<file path="src/rtl/booth_control_unit.sv">
// Sequencer for a radix-2 Booth signed multiplier datapath.
// Walks load M, load Q, N test/add-or-subtract/shift iterations,
// drives A then Q onto the output bus, and pulses done.
// Outputs depend only on the registered state (Moore machine).
module booth_control_unit #(
    parameter int N     = 8,
    parameter int CNT_W = 3
) (
    input  logic clk,
    input  logic rst_b,
    input  logic start,
    input  logic q0,
    input  logic q_m1,
    output logic c0,
    output logic c1,
    output logic c2,
    output logic c3,
    output logic c4,
    output logic c5,
    output logic c6,
    output logic busy,
    output logic done
);

    // Counter value reached during the final shift of an operation
    localparam logic [CNT_W-1:0] LAST_ITER = CNT_W'(N - 1);

    typedef enum logic [3:0] {
        IDLE   = 4'd0,
        LOAD_M = 4'd1,
        LOAD_Q = 4'd2,
        TEST   = 4'd3,
        ADD    = 4'd4,
        SUB    = 4'd5,
        SHIFT  = 4'd6,
        OUT_A  = 4'd7,
        OUT_Q  = 4'd8,
        DONE   = 4'd9
    } state_t;

    state_t           state;
    state_t           state_nxt;
    logic [CNT_W-1:0] iter_cnt;

    // State register; reset aborts any operation straight back to IDLE
    always_ff @(posedge clk or negedge rst_b) begin
        if (!rst_b) begin
            state <= IDLE;
        end else begin
            state <= state_nxt;
        end
    end

    // Iteration counter: cleared on LOAD_M, advanced on every non-final shift
    always_ff @(posedge clk or negedge rst_b) begin
        if (!rst_b) begin
            iter_cnt <= '0;
        end else if (state == LOAD_M) begin
            iter_cnt <= '0;
        end else if ((state == SHIFT) && (iter_cnt != LAST_ITER)) begin
            iter_cnt <= iter_cnt + CNT_W'(1);
        end
    end

    // Next-state decode and Moore strobe outputs
    always_comb begin
        state_nxt = state;
        c0        = 1'b0;
        c1        = 1'b0;
        c2        = 1'b0;
        c3        = 1'b0;
        c4        = 1'b0;
        c5        = 1'b0;
        c6        = 1'b0;
        busy      = 1'b1;
        done      = 1'b0;
        case (state)
            IDLE: begin
                busy = 1'b0;
                if (start) begin
                    state_nxt = LOAD_M;
                end
            end
            LOAD_M: begin
                c0        = 1'b1;
                state_nxt = LOAD_Q;
            end
            LOAD_Q: begin
                c1        = 1'b1;
                state_nxt = TEST;
            end
            TEST: begin
                case ({q0, q_m1})
                    2'b10:   state_nxt = SUB;
                    2'b01:   state_nxt = ADD;
                    default: state_nxt = SHIFT;
                endcase
            end
            ADD: begin
                c2        = 1'b1;
                state_nxt = SHIFT;
            end
            SUB: begin
                c2        = 1'b1;
                c3        = 1'b1;
                state_nxt = SHIFT;
            end
            SHIFT: begin
                c4 = 1'b1;
                if (iter_cnt == LAST_ITER) begin
                    state_nxt = OUT_A;
                end else begin
                    state_nxt = TEST;
                end
            end
            OUT_A: begin
                c5        = 1'b1;
                state_nxt = OUT_Q;
            end
            OUT_Q: begin
                c6        = 1'b1;
                state_nxt = DONE;
            end
            DONE: begin
                done      = 1'b1;
                state_nxt = IDLE;
            end
            default: begin
                busy      = 1'b0;
                state_nxt = IDLE;
            end
        endcase
    end

endmodule

</file>
<file path="config.mk">
export PLATFORM = ihp-sg13g2
export DESIGN_NAME = booth_control_unit
export DESIGN_NICKNAME = d
export VERILOG_FILES = /design/src/rtl/booth_control_unit.sv
export SDC_FILE = /design/constraint.sdc
export NUM_CORES = 1
export LEC_CHECK = 0
export BUFFER_PORTS_ARGS = -buffer_cell sg13g2_buf_2
export CORE_AREA = 18 18 81 84
export DETAILED_ROUTE_END_ITERATION = 10
export DIE_AREA = 0 0 99 102
export SLEW_MARGIN = 20
export SYNTH_ARGS = -nofsm -noshare
export SYNTH_HDL_FRONTEND = slang
export SYNTH_SLANG_ARGS = --single-unit
</file>
<file path="constraint.sdc">
create_clock -name clk -period 2.2 [get_ports clk]
set_clock_uncertainty 0.1 [all_clocks]
set_input_delay 0.11 -clock clk [delete_from_list [all_inputs] [get_ports clk]]
set_output_delay 0.11 -clock clk [all_outputs]
set_load 0.02 [all_outputs]
</file>
<file path="ihp-sg13g2_excerpts/config.mk">
# From ihp-sg13g2/config.mk (excerpt)
# The design's config.mk overrides what is set with ?=.
export DONT_USE_CELLS += \
sg13g2_lgcp_1 \
sg13g2_sighold \
sg13g2_slgcp_1 \
sg13g2_dfrbp_2
export IO_PLACER_V ?= Metal2
export IO_PLACER_H ?= Metal3
export MIN_ROUTING_LAYER    ?= Metal2
export MAX_ROUTING_LAYER    ?= Metal5
</file>
<file path="ihp-sg13g2_excerpts/tech.lef">
# From ihp-sg13g2/lef/sg13g2_tech.lef (excerpt)
LAYER Metal1
  TYPE ROUTING ;
  DIRECTION HORIZONTAL ;
  PITCH 0.42 ;
  WIDTH 0.16 ;
END Metal1
LAYER Metal2
  TYPE ROUTING ;
  DIRECTION VERTICAL ;
  PITCH 0.48 ;
  WIDTH 0.20 ;
END Metal2
LAYER Metal3
  TYPE ROUTING ;
  DIRECTION HORIZONTAL ;
  PITCH 0.42 ;
  WIDTH 0.20 ;
END Metal3
LAYER Metal4
  TYPE ROUTING ;
  DIRECTION VERTICAL ;
  PITCH 0.48 ;
  WIDTH 0.20 ;
END Metal4
LAYER Metal5
  TYPE ROUTING ;
  DIRECTION HORIZONTAL ;
  PITCH 0.42 ;
  WIDTH 0.20 ;
END Metal5
# From ihp-sg13g2/lef/sg13g2_stdcell.lef (excerpt)
SITE CoreSite
  CLASS CORE ;
  SIZE 0.48 BY 3.78 ;
END CoreSite
</file>
<file path="ihp-sg13g2_excerpts/setRC.tcl">
# From ihp-sg13g2/setRC.tcl (excerpt)
# Resistance in kohm and capacitance in pF, per um of wire. Final timing uses extracted values instead.
set_layer_rc -layer Metal2 -resistance 2.53519E-03 -capacitance 1.69121E-04
set_layer_rc -layer Metal3 -resistance 1.54329E-03 -capacitance 1.82832E-04
set_layer_rc -layer Metal4 -resistance 6.31424E-04 -capacitance 1.66454E-04
set_layer_rc -layer Metal5 -resistance 6.84051E-04 -capacitance 8.57431E-05
set_wire_rc -signal -resistance 2.07259E-03 -capacitance 1.73072E-04
set_wire_rc -clock -resistance 2.48603E-03 -capacitance 1.44812E-04
</file>
<file path="ihp-sg13g2_excerpts/cells.lib">
/* An excerpt, not the whole library; the values are those that the flow read. It holds, for a
   selection of cell families, the type with the most total area after synthesis of the first run.
   Some cells of the worst setup path after synthesis of the first run are included. Delay tables
   are given for some arcs of that path, cut to the rows and columns near its slews and loads. The
   other tables are samples, cut to their first index points. Other cells, attributes and tables are
   omitted. */
/* ihp-sg13g2/lib/sg13g2_stdcell_typ_1p20V_25C.lib */
library (sg13g2_stdcell_typ_1p20V_25C) {
  delay_model : table_lookup;
  capacitive_load_unit (1,pf);
  leakage_power_unit : "1pW";
  time_unit : "1ns";
  voltage_unit : "1V";
  nom_temperature : 25;
  nom_voltage : 1.2;
  operating_conditions (sg13g2_stdcell_typ_1p20V_25C) {
    process : 1;
    temperature : 25;
    voltage : 1.2;
  }
  power_lut_template (POWER_7x7ds1) {
    variable_1 : input_transition_time;
    variable_2 : total_output_net_capacitance;
  }
  lu_table_template (TIMING_DELAY_7x7ds1) {
    variable_1 : input_net_transition;
    variable_2 : total_output_net_capacitance;
  }
  power_lut_template (passive_POWER_7x1ds1) {
    variable_1 : input_transition_time;
  }
  cell (sg13g2_and2_1) {
    area : 9.072;
    cell_leakage_power : 137.61;
    pin (X) {
      direction : "output";
      function : "(A*B)";
      max_capacitance : 0.3;
    }
    pin (A) {
      direction : "input";
      capacitance : 0.00254256;
      rise_capacitance : 0.00254437;
      fall_capacitance : 0.00254074;
    }
    pin (B) {
      direction : "input";
      capacitance : 0.00253612;
      rise_capacitance : 0.0025895;
      fall_capacitance : 0.00248274;
    }
  }
  cell (sg13g2_buf_8) {
    area : 23.5872;
    cell_leakage_power : 692.69;
    pin (X) {
      direction : "output";
      function : "A";
      max_capacitance : 2.4;
      timing () {
        related_pin : "A";
        timing_sense : positive_unate;
        timing_type : combinational;
        cell_fall (TIMING_DELAY_7x7ds1) {
          index_1 ("0.0186, 0.0966");
          index_2 ("0.001, 0.1872");
          values ( \
            "0.0630408, 0.128584", \
            "0.100198, 0.166951" \
          );
        }
      }
      internal_power () {
        related_pin : "A";
        rise_power (POWER_7x7ds1) {
          index_1 ("0.0186, 0.0966, 0.174");
          index_2 ("0.001, 0.1872, 0.312");
          values ( \
            "0.036906, 0.0411269, 0.0413404", \
            "0.036179, 0.0390997, 0.0401096", \
            "0.0366333, 0.0384884, 0.038719" \
          );
        }
      }
    }
    pin (A) {
      direction : "input";
      capacitance : 0.00856578;
      rise_capacitance : 0.00870885;
      fall_capacitance : 0.00842272;
    }
  }
  cell (sg13g2_dfrbpq_1) {
    area : 48.9888;
    cell_leakage_power : 510.516;
    pin (Q) {
      direction : "output";
      function : "IQ";
      max_capacitance : 0.3;
      timing () {
        related_pin : "CLK";
        timing_sense : non_unate;
        timing_type : rising_edge;
        cell_fall (TIMING_DELAY_7x7ds1) {
          index_1 ("0.0186, 0.0966");
          index_2 ("0.001, 0.0234");
          values ( \
            "0.154285, 0.209118", \
            "0.191894, 0.246853" \
          );
        }
      }
    }
    pin (CLK) {
      direction : "input";
      capacitance : 0.00276968;
      rise_capacitance : 0.00296935;
      fall_capacitance : 0.00253673;
      internal_power () {
        rise_power (passive_POWER_7x1ds1) {
          index_1 ("0.0186, 0.0966");
          values ( \
            "0.0110468, 0.0106605" \
          );
        }
      }
    }
    pin (D) {
      direction : "input";
      capacitance : 0.00141962;
      rise_capacitance : 0.00140953;
      fall_capacitance : 0.00142972;
    }
    pin (RESET_B) {
      direction : "input";
      capacitance : 0.00508666;
      rise_capacitance : 0.00509659;
      fall_capacitance : 0.00507838;
    }
    ff (IQ,IQN) {
      clear : "RESET_B'";
      clocked_on : "CLK";
      next_state : "D";
    }
  }
  cell (sg13g2_nand2b_1) {
    area : 9.072;
    pin (Y) {
      direction : "output";
      function : "!(!A_N*B)";
      max_capacitance : 0.3;
      timing () {
        related_pin : "A_N";
        timing_sense : positive_unate;
        timing_type : combinational;
        cell_fall (TIMING_DELAY_7x7ds1) {
          index_1 ("0.0186, 0.0966");
          index_2 ("0.001, 0.0234");
          values ( \
            "0.0626503, 0.158686", \
            "0.0948581, 0.191487" \
          );
        }
      }
    }
    pin (A_N) {
      direction : "input";
      capacitance : 0.00224218;
      rise_capacitance : 0.0022721;
      fall_capacitance : 0.00221226;
    }
    pin (B) {
      direction : "input";
      capacitance : 0.00302537;
      rise_capacitance : 0.00314371;
      fall_capacitance : 0.00290704;
    }
  }
  cell (sg13g2_nor2b_1) {
    area : 9.072;
    cell_leakage_power : 130.258;
    pin (Y) {
      direction : "output";
      function : "!(A+!B_N)";
      max_capacitance : 0.3;
    }
    pin (A) {
      direction : "input";
      capacitance : 0.00292348;
      rise_capacitance : 0.00299738;
      fall_capacitance : 0.00284958;
    }
    pin (B_N) {
      direction : "input";
      capacitance : 0.00226593;
      rise_capacitance : 0.00229613;
      fall_capacitance : 0.00223574;
    }
  }
  cell (sg13g2_nor3_1) {
    area : 9.072;
    pin (Y) {
      direction : "output";
      function : "!(A+B+C)";
      max_capacitance : 0.3;
      timing () {
        related_pin : "C";
        timing_sense : negative_unate;
        timing_type : combinational;
        cell_rise (TIMING_DELAY_7x7ds1) {
          index_1 ("0.0186, 0.0966, 0.174");
          index_2 ("0.001, 0.0234");
          values ( \
            "0.05497, 0.255903", \
            "0.079928, 0.28532", \
            "0.0963977, 0.315647" \
          );
        }
      }
    }
    pin (A) {
      direction : "input";
      capacitance : 0.00301098;
      rise_capacitance : 0.00297013;
      fall_capacitance : 0.00305182;
    }
    pin (B) {
      direction : "input";
      capacitance : 0.00302226;
      rise_capacitance : 0.00301265;
      fall_capacitance : 0.00303188;
    }
    pin (C) {
      direction : "input";
      capacitance : 0.00289876;
      rise_capacitance : 0.00297618;
      fall_capacitance : 0.00282134;
    }
  }
  cell (sg13g2_or2_1) {
    area : 9.072;
    pin (X) {
      direction : "output";
      function : "(A+B)";
      max_capacitance : 0.3;
      timing () {
        related_pin : "A";
        timing_sense : positive_unate;
        timing_type : combinational;
        cell_rise (TIMING_DELAY_7x7ds1) {
          index_1 ("0.174, 0.3294, 0.6408");
          index_2 ("0.001, 0.0234, 0.039");
          values ( \
            "0.117497, 0.184864, 0.228309", \
            "0.152188, 0.221451, 0.264793", \
            "0.198737, 0.275622, 0.318411" \
          );
        }
      }
    }
    pin (A) {
      direction : "input";
      capacitance : 0.00246875;
      rise_capacitance : 0.0024593;
      fall_capacitance : 0.00247819;
    }
    pin (B) {
      direction : "input";
      capacitance : 0.00229712;
      rise_capacitance : 0.00234896;
      fall_capacitance : 0.00224527;
    }
  }
}
</file>
### Use of the excerpt's cells after synthesis of the first run

Cells by type:

| library cell | count | total area (sq um) |
|---|---|---|
| dfrbpq_1 | 7 | 342.9 |
| buf_8 | 2 | 47.2 |
| nor2b_1 | 5 | 45.4 |
| and2_1 | 4 | 36.3 |
| nand2b_1 | 3 | 27.2 |
| nor3_1 | 3 | 27.2 |
| or2_1 | 1 | 9.1 |
| types not in the excerpt (15) | 32 | 297.6 |
| total | 57 | 832.8 |

### Cell delays on the worst setup path before layout of the first run

No wires, ideal clock.

| launch | value |
|---|---|
| path kind | reg2reg |
| clock arrival at the launching flip-flop | 0.0000 ns |

Arcs:

| library cell | pins | edge in and out | input slew (ns) | fanout | load (pF) | arc delay (ns) | output arrival (ns) |
|---|---|---|---|---|---|---|---|
| dfrbpq_1 | CLK -> Q | rise -> fall | 0.0000 | 2 | 0.0113 | 0.1705 | 0.1705 |
| buf_8 | A -> X | fall -> fall | 0.0440 | 10 | 0.0286 | 0.0849 | 0.2554 |
| nand2b_1 | A_N -> Y | fall -> fall | 0.0271 | 2 | 0.0057 | 0.0862 | 0.3416 |
| nor3_1 | C -> Y | fall -> rise | 0.0480 | 2 | 0.0225 | 0.2585 | 0.6001 |
| or2_1 | A -> X | rise -> rise | 0.3126 | 1 | 0.0014 | 0.1497 | 0.7498 |

| at the end point | value |
|---|---|
| data arrival time | 0.7498 ns |
| data required time | 1.9817 ns |
| slack | 1.2320 ns |

==> results.json, run 1 <==
{
  "clk_latency_ns": 0.15,
  "most-common-layout-cells": "16 x buf_2, 7 x inv_1, 7 x dfrbpq_1",
  "final_antenna_net_count": 0,
  "start_kind": "flip-flop",
  "hpwlAfterDp_mm": 1.278,
  "crit_path_top_delay_cell": "nand3b_1",
  "synth_largest_area_cell": "dfrbpq_1",
  "leakage_nw": 190.1,
  "setup_viol": 0,
  "cts_setup_buffers": 0,
  "drive_gt1_frac": 0.2162,
  "syn_nets": 62,
  "drv_fanout": 0,
  "vdd_drop_max_mv": 1.445,
  "synth_comb_area_leader": "simple AND/OR/NAND/NOR gates",
  "coreArea_sq_um": 4010,
  "antenna_found_initial": 0,
  "fmax_ghz": 0.8029,
  "via_per_inst": 5.649,
  "grt_start_max_net_pins": 9,
  "cp_slowest_stage_delay_ns": 0.22,
  "maxSlewViolCount": 0,
  "nets": 80,
  "grt_pass1_vias": 459,
  "die_area_sq_um": 10100,
  "ys.flop_type": "dfrbpq_1",
  "synth_cell_type_count": 22,
  "path_cells": "buf_1 -> nand3b_1 -> nand2b_1 -> inv_1 -> buf_2",
  "die_h_um": 102,
  "avgSynthCellArea_sq_um": 14.61,
  "io_pins": 14,
  "dr.pass1.iters": 2,
  "clockBufferDepth": 2,
  "routed_wl_mm": 1.604,
  "routabilityCongestion": 0.4743,
  "wl_per_cell_um": 21.68,
  "required_ns": 1.99,
  "grt_usage": 0.02503,
  "fill_cells": 308,
  "syn_to_final_growth_pct": 14.16,
  "crit_path_max_fanout": 8,
  "timing.hold.ws_ns": 0.1088,
  "worstPathArrival_ns": 1.04,
  "numCtsBuffers": 3,
  "placementRows": 17,
  "n_tap_cell": 0,
  "crit_type": "reg -> out",
  "synth-simple-area-share": 0.3420,
  "finalHoldViolCount": 0,
  "final_common_cell": "buf_2",
  "relSlewSlack": 0.9253,
  "via_count": 418,
  "diodes": 0,
  "grt_pass1_wl_mm": 2.656,
  "cts_tree": "built",
  "hold_path_class": "in -> async",
  "synth-compound-area-share": 0.1155,
  "fin_crit_ns": 1.245,
  "final.setup.tns_ns": 0,
  "overflow": 0,
  "cts-root-buf": "buf_2",
  "drc": 0,
  "drtIter0Drc": 62,
  "power_density_nw_per_um2": 612.1,
  "status": "completed",
  "clock-sinks": 7,
  "synth-xor-area-share": 0.01743,
  "io_buffers": 13,
  "start_util": 0.2077,
  "cap_violations": 0,
  "yosysSeqAreaShare": 0.4118,
  "crit_path_end_kind": "output pin",
  "rrSetupSlack_ns": 1.09,
  "synth_seq_cells": 7,
  "synthMuxAreaShare": 0,
  "synth_warnings": 1,
  "rsz0062_at_grt": "false",
  "finalCritPeriodShare": 0.5661,
  "synthTopCellsByArea": "dfrbpq_1 41%, buf_8 5.7%, nor2b_1 5.4%",
  "synth_area_sq_um": 832.8,
  "yosysTopAreaCellShare": 0.4118,
  "htree_levels": 1,
  "die_w_um": 99,
  "tightest_slew_ns": 0.1872,
  "syn_inst": 57,
  "ctsHoldBuffers": 0,
  "cts_resized": 0,
  "clk_pin_slew_worst_paths_ns": 0.05
}
## path summary, 6_finish.rpt
kind	startpoint	to	cells past startpoint
max in group asynchronous	rst_b	iter_cnt[1]$_DFFE_PN0P_	1
min reg2reg	iter_cnt[1]$_DFFE_PN0P_	iter_cnt[1]$_DFFE_PN0P_	2
min	rst_b	state[1]$_DFFE_PN0P_	1
max	state[1]$_DFFE_PN0P_	c4	5
max reg2reg	state[1]$_DFFE_PN0P_	iter_cnt[0]$_DFFE_PN0P_	4
min in group clk	start	state[0]$_DFFE_PN0P_	4
## flip-flops by register name, summed over array words and instances, names as in the netlist
signal and flops:
iter_cnt 3, state 4
## layer usage
layer   vias to the layer above  share of wire  routed length [um]  track usage
Metal3                        0           0.43                 683      0.03642
Metal2                      187           0.57                 920      0.06676
Metal1                      231              -                   -            -
Metal5                        -              0                   0            0
Metal4                        0              0                   0            0
## where the power goes
| group | internal, W | total (W) | switching (W) |
|---|---|---|---|
| sequential | 0.000248 | 0.000276 | 0.0000284 |
| combinational | 0.000106 | 0.000248 | 0.000141 |
| clock | 0.0000283 | 0.0000582 | 0.0000298 |
| total | 0.000382 | 0.000582 | 0.000200 |
## final cells by class
type / instances / area, sq um / share of cell area
clock buffer: 3 / 27.22 / 0.02863
multi-input combinational: 40 / 395.5 / 0.4160
inverter: 6 / 32.66 / 0.03435
clock inverter: 1 / 5.443 / 0.005725
sequential: 7 / 342.9 / 0.3607
timing repair buffer: 17 / 147.0 / 0.1546
## cells by family (layout without fill, tap and decap cells)
group / Yosys count / after routing
and+or+nand+nor: 30 / 30
buffers and inverters: 10 / 27
AOI/OAI and AO/OA: 9 / 9
DFF: 7 / 7
xor gates and xnor gates: 1 / 1
## critical path: cells and delay by family (launching register included)
family | cells | cell delay (ns)
DFF | 1 | 0.20
buffers and inverters | 3 | 0.33
and+or+nand+nor | 2 | 0.36
## cell usage after synthesis, types with 2 or more instances
cell and count:
dfrbpq_1 7, inv_1 6, nor2b_1 5, and2_1 4, nor2_1 4, a21oi_1 3
nand2b_1 3, nor3_1 3, nor4_1 3, o21ai_1 3, a221oi_1 2, buf_1 2
buf_8 2, nand2_1 2
## per-stage QoR
stage | worst slack, ns | power (W) | cells | util | cell area (sq um)
floorplan | 1.232 | 0.0004766 | 57 | - | 832.8
global placement | 1.123 | 0.0005279 | 70 | 0.2290 | 918.1
detailed placement | 1.116 | 0.0005291 | 70 | 0.2290 | 918.1
CTS | 0.9475 | 0.0005882 | 74 | 0.2371 | 950.7
global route | 0.8267 | 0.0006276 | 74 | 0.2371 | 950.7
finish | 0.9546 | 0.0005820 | 74 | 0.2371 | 950.7
No activity file was read; power rests on OpenSTA's default activity.
==> run 2, diff against run 1 <==
--- a/config.mk
+++ b/config.mk
@@ -5,6 +5,7 @@
 export SDC_FILE = /design/constraint.sdc
 export NUM_CORES = 1
 export LEC_CHECK = 0
+export ABC_AREA = 1
 export BUFFER_PORTS_ARGS = -buffer_cell sg13g2_buf_2
 export CORE_AREA = 18 18 81 84
 export DETAILED_ROUTE_END_ITERATION = 10
==> constraint.sdc (replaced) <==
create_clock -name clk -period 1.2 [get_ports clk]
set_clock_uncertainty 0.1 [all_clocks]
set_input_delay 0.06 -clock clk [delete_from_list [all_inputs] [get_ports clk]]
set_output_delay 0.06 -clock clk [all_outputs]
set_load 0.02 [all_outputs]
==> run 2 against run 1 <==
Final cell count unchanged. Sequential power increased by 86%. Synthesized cell count unchanged. Setup slack got worse by 0.78 ns. Critical path type unchanged. Highest routed layer unchanged. Sequential cell count unchanged.
==> results.json, run 2 <==
{
  "status": "completed",
  "final_common_cell": "buf_2",
  "drc": 0,
  "p_total_w": 0.001046,
  "io_buffers": 13,
  "power_density_nw_per_um2": 1146,
  "setup_viol": 0,
  "dp_worst_setup_slack_ns": 0.3245,
  "regMostFlops": "state",
  "ctsHoldBuffers": 0,
  "cts_resized": 0,
  "final_antenna_net_count": 0,
  "holdPathStages": 3,
  "place_area_sq_um": 880.0,
  "syn_nets": 62,
  "synth_largest_area_cell": "dfrbpq_1",
  "placementRows": 17,
  "hpwlAfterDp_mm": 1.267,
  "finalHoldViolCount": 0,
  "synth_warnings": 1,
  "drtIter0Drc": 29,
  "leakage_nw": 194.4,
  "coreArea_sq_um": 4010,
  "syn_to_final_growth_pct": 19.76,
  "rsz0062_at_grt": "false",
  "antenna_found_initial": 0,
  "metal2Wirelength_um": 842,
  "clock-sinks": 7,
  "worstPathArrival_ns": 0.86,
  "reg.largest.list": "state: 4 flops, iter_cnt: 3 flops",
  "fin_area_sq_um": 912.6,
  "crit_path_end_kind": "output pin",
  "fmax_ghz": 0.9765,
  "largest_register_ffs": 4,
  "diodes": 0,
  "tightest_slew_ns": 0.1569,
  "rr_worst_depth": 6,
  "io_pins": 14,
  "routed-wl-metal3_um": 699,
  "synth_most_common_cell": "nor2_1",
  "cap_violations": 0,
  "grt_start_max_net_pins": 8,
  "grt_usage": 0.02524,
  "clk_pin_slew_worst_paths_ns": 0.05,
  "n_tap_cell": 0,
  "dr.pass1.iters": 4,
  "maxSlewViolCount": 0,
  "routabilityCongestion": 0.4968,
  "numCtsBuffers": 3,
  "avgSynthCellArea_sq_um": 13.37,
  "overflow": 0,
  "yosysTopAreaCellShare": 0.4500,
  "clk_latency_ns": 0.16,
  "htree_levels": 1,
  "relSlewSlack": 0.9374,
  "via_count": 376,
  "grt_pass1_wl_mm": 2.664,
  "synth_common_cells": "13 x nor2_1, 7 x dfrbpq_1, 7 x inv_1, 7 x nand2_1, 6 x nand3_1",
  "crit_type": "reg -> out",
  "start_util": 0.1900,
  "synth_area_sq_um": 762.0,
  "synthTopCellsByArea": "dfrbpq_1 45%, nor2_1 12%, nand3_1 7.1%",
  "final.setup.tns_ns": 0,
  "via_per_inst": 5.081,
  "finalWorstSetupSlack_ns": 0.1759,
  "grt_pass1_vias": 425,
  "clockBufferDepth": 2,
  "die_h_um": 102,
  "yosysSeqAreaShare": 0.4500,
  "nets": 80,
  "hold_path_class": "in -> reg",
  "cts-root-buf": "buf_2",
  "cts_setup_buffers": 0,
  "finalCritPeriodShare": 0.8534,
  "synth_cell_type_count": 16,
  "vdd_drop_max_mv": 6.018,
  "start_kind": "flip-flop",
  "syn_inst": 57,
  "crit_path_max_fanout": 4,
  "die_w_um": 99,
  "drv_fanout": 0,
  "wl_per_cell_um": 20.82,
  "drive_gt1_frac": 0.3243,
  "metal4_length_um": 0,
  "cts_tree": "built",
  "fin_crit_ns": 1.024,
  "utilization": 0.2276,
  "synth_seq_cells": 7,
  "fill_cells": 300,
  "most-common-layout-cells": "16 x buf_2, 13 x nor2_1, 8 x inv_1",
  "required_ns": 1.04,
  "routed_wl_mm": 1.541,
  "die_area_sq_um": 10100,
  "ys.flop_type": "dfrbpq_1"
}
## run 2: changes by cell type in the layout (fill, tap and decap cells not counted), sizes merged, moves of 4 or more
cell	change
nand3	+6
and2	-4
nor2b	-4
nand2	+8
buf	-4
nor2	+10
## run 2: area by class of cell
| class | instances | area [sq um] | area share |
|---|---|---|---|
| multi-input cells | 41 | 359.3 | 0.3936 |
| flip-flops and latches | 7 | 342.9 | 0.3757 |
| repair buffers | 13 | 117.9 | 0.1292 |
| inverters | 9 | 59.88 | 0.06561 |
| clock buffers | 3 | 27.22 | 0.02982 |
| clock inverters | 1 | 5.443 | 0.005964 |
## run 2: cells by family after synthesis
| kind of cell | share of synthesized area |
|---|---|
| AND/OR/NAND/NOR | 0.4048 |
| buffers and inverters | 0.07857 |
| flip-flops | 0.4500 |
| AO/OA/AOI/OAI | 0.04762 |
| XOR/XNOR | 0.01905 |
## run 2: metal layers
metal   GRT usage  vias to the layer above  share of wire
Metal5          0                        -              0
Metal4          0                        0              0
Metal3    0.04422                        0           0.45
Metal2    0.05783                      160           0.55
Metal1          -                      216              -
## run 2: critical path: stages (launching register included)
cell and delay [ns]:
dfrbpq_1 0.23, nor2_1 0.14, nand3_1 0.16, inv_1 0.07
buf_2 0.11
## run 2: final timing paths
kind	startpoint	endpoint	slack, ns
setup / recovery	state[3]$_DFFE_PN0P_	c0	0.18
hold / removal	start	state[0]$_DFFE_PN0P_	0.009
setup reg to reg	state[0]$_DFFE_PN0P_	iter_cnt[1]$_DFFE_PN0P_	0.30
hold reg to reg	iter_cnt[2]$_DFFE_PN0P_	iter_cnt[2]$_DFFE_PN0P_	0.22
max in group asynchronous	rst_b	iter_cnt[0]$_DFFE_PN0P_	0.92
min in group asynchronous	rst_b	state[0]$_DFFE_PN0P_	0.05
## run 2: power by group
| group | internal (W) | switching, W |
|---|---|---|
| combinational | 0.000164 | 0.000259 |
| sequential | 0.000454 | 0.0000581 |
| clock | 0.0000520 | 0.0000590 |
| total | 0.000670 | 0.000376 |
## run 2: per-stage QoR
stage | std cells | hold slack [ns]
after floorplan | 57 | 0.05701
after global routing | 74 | 0.02476
final | 74 | 0.009120
after global placement | 70 | 0.1706
after CTS | 74 | 0.01073
after detailed placement | 70 | 0.1719
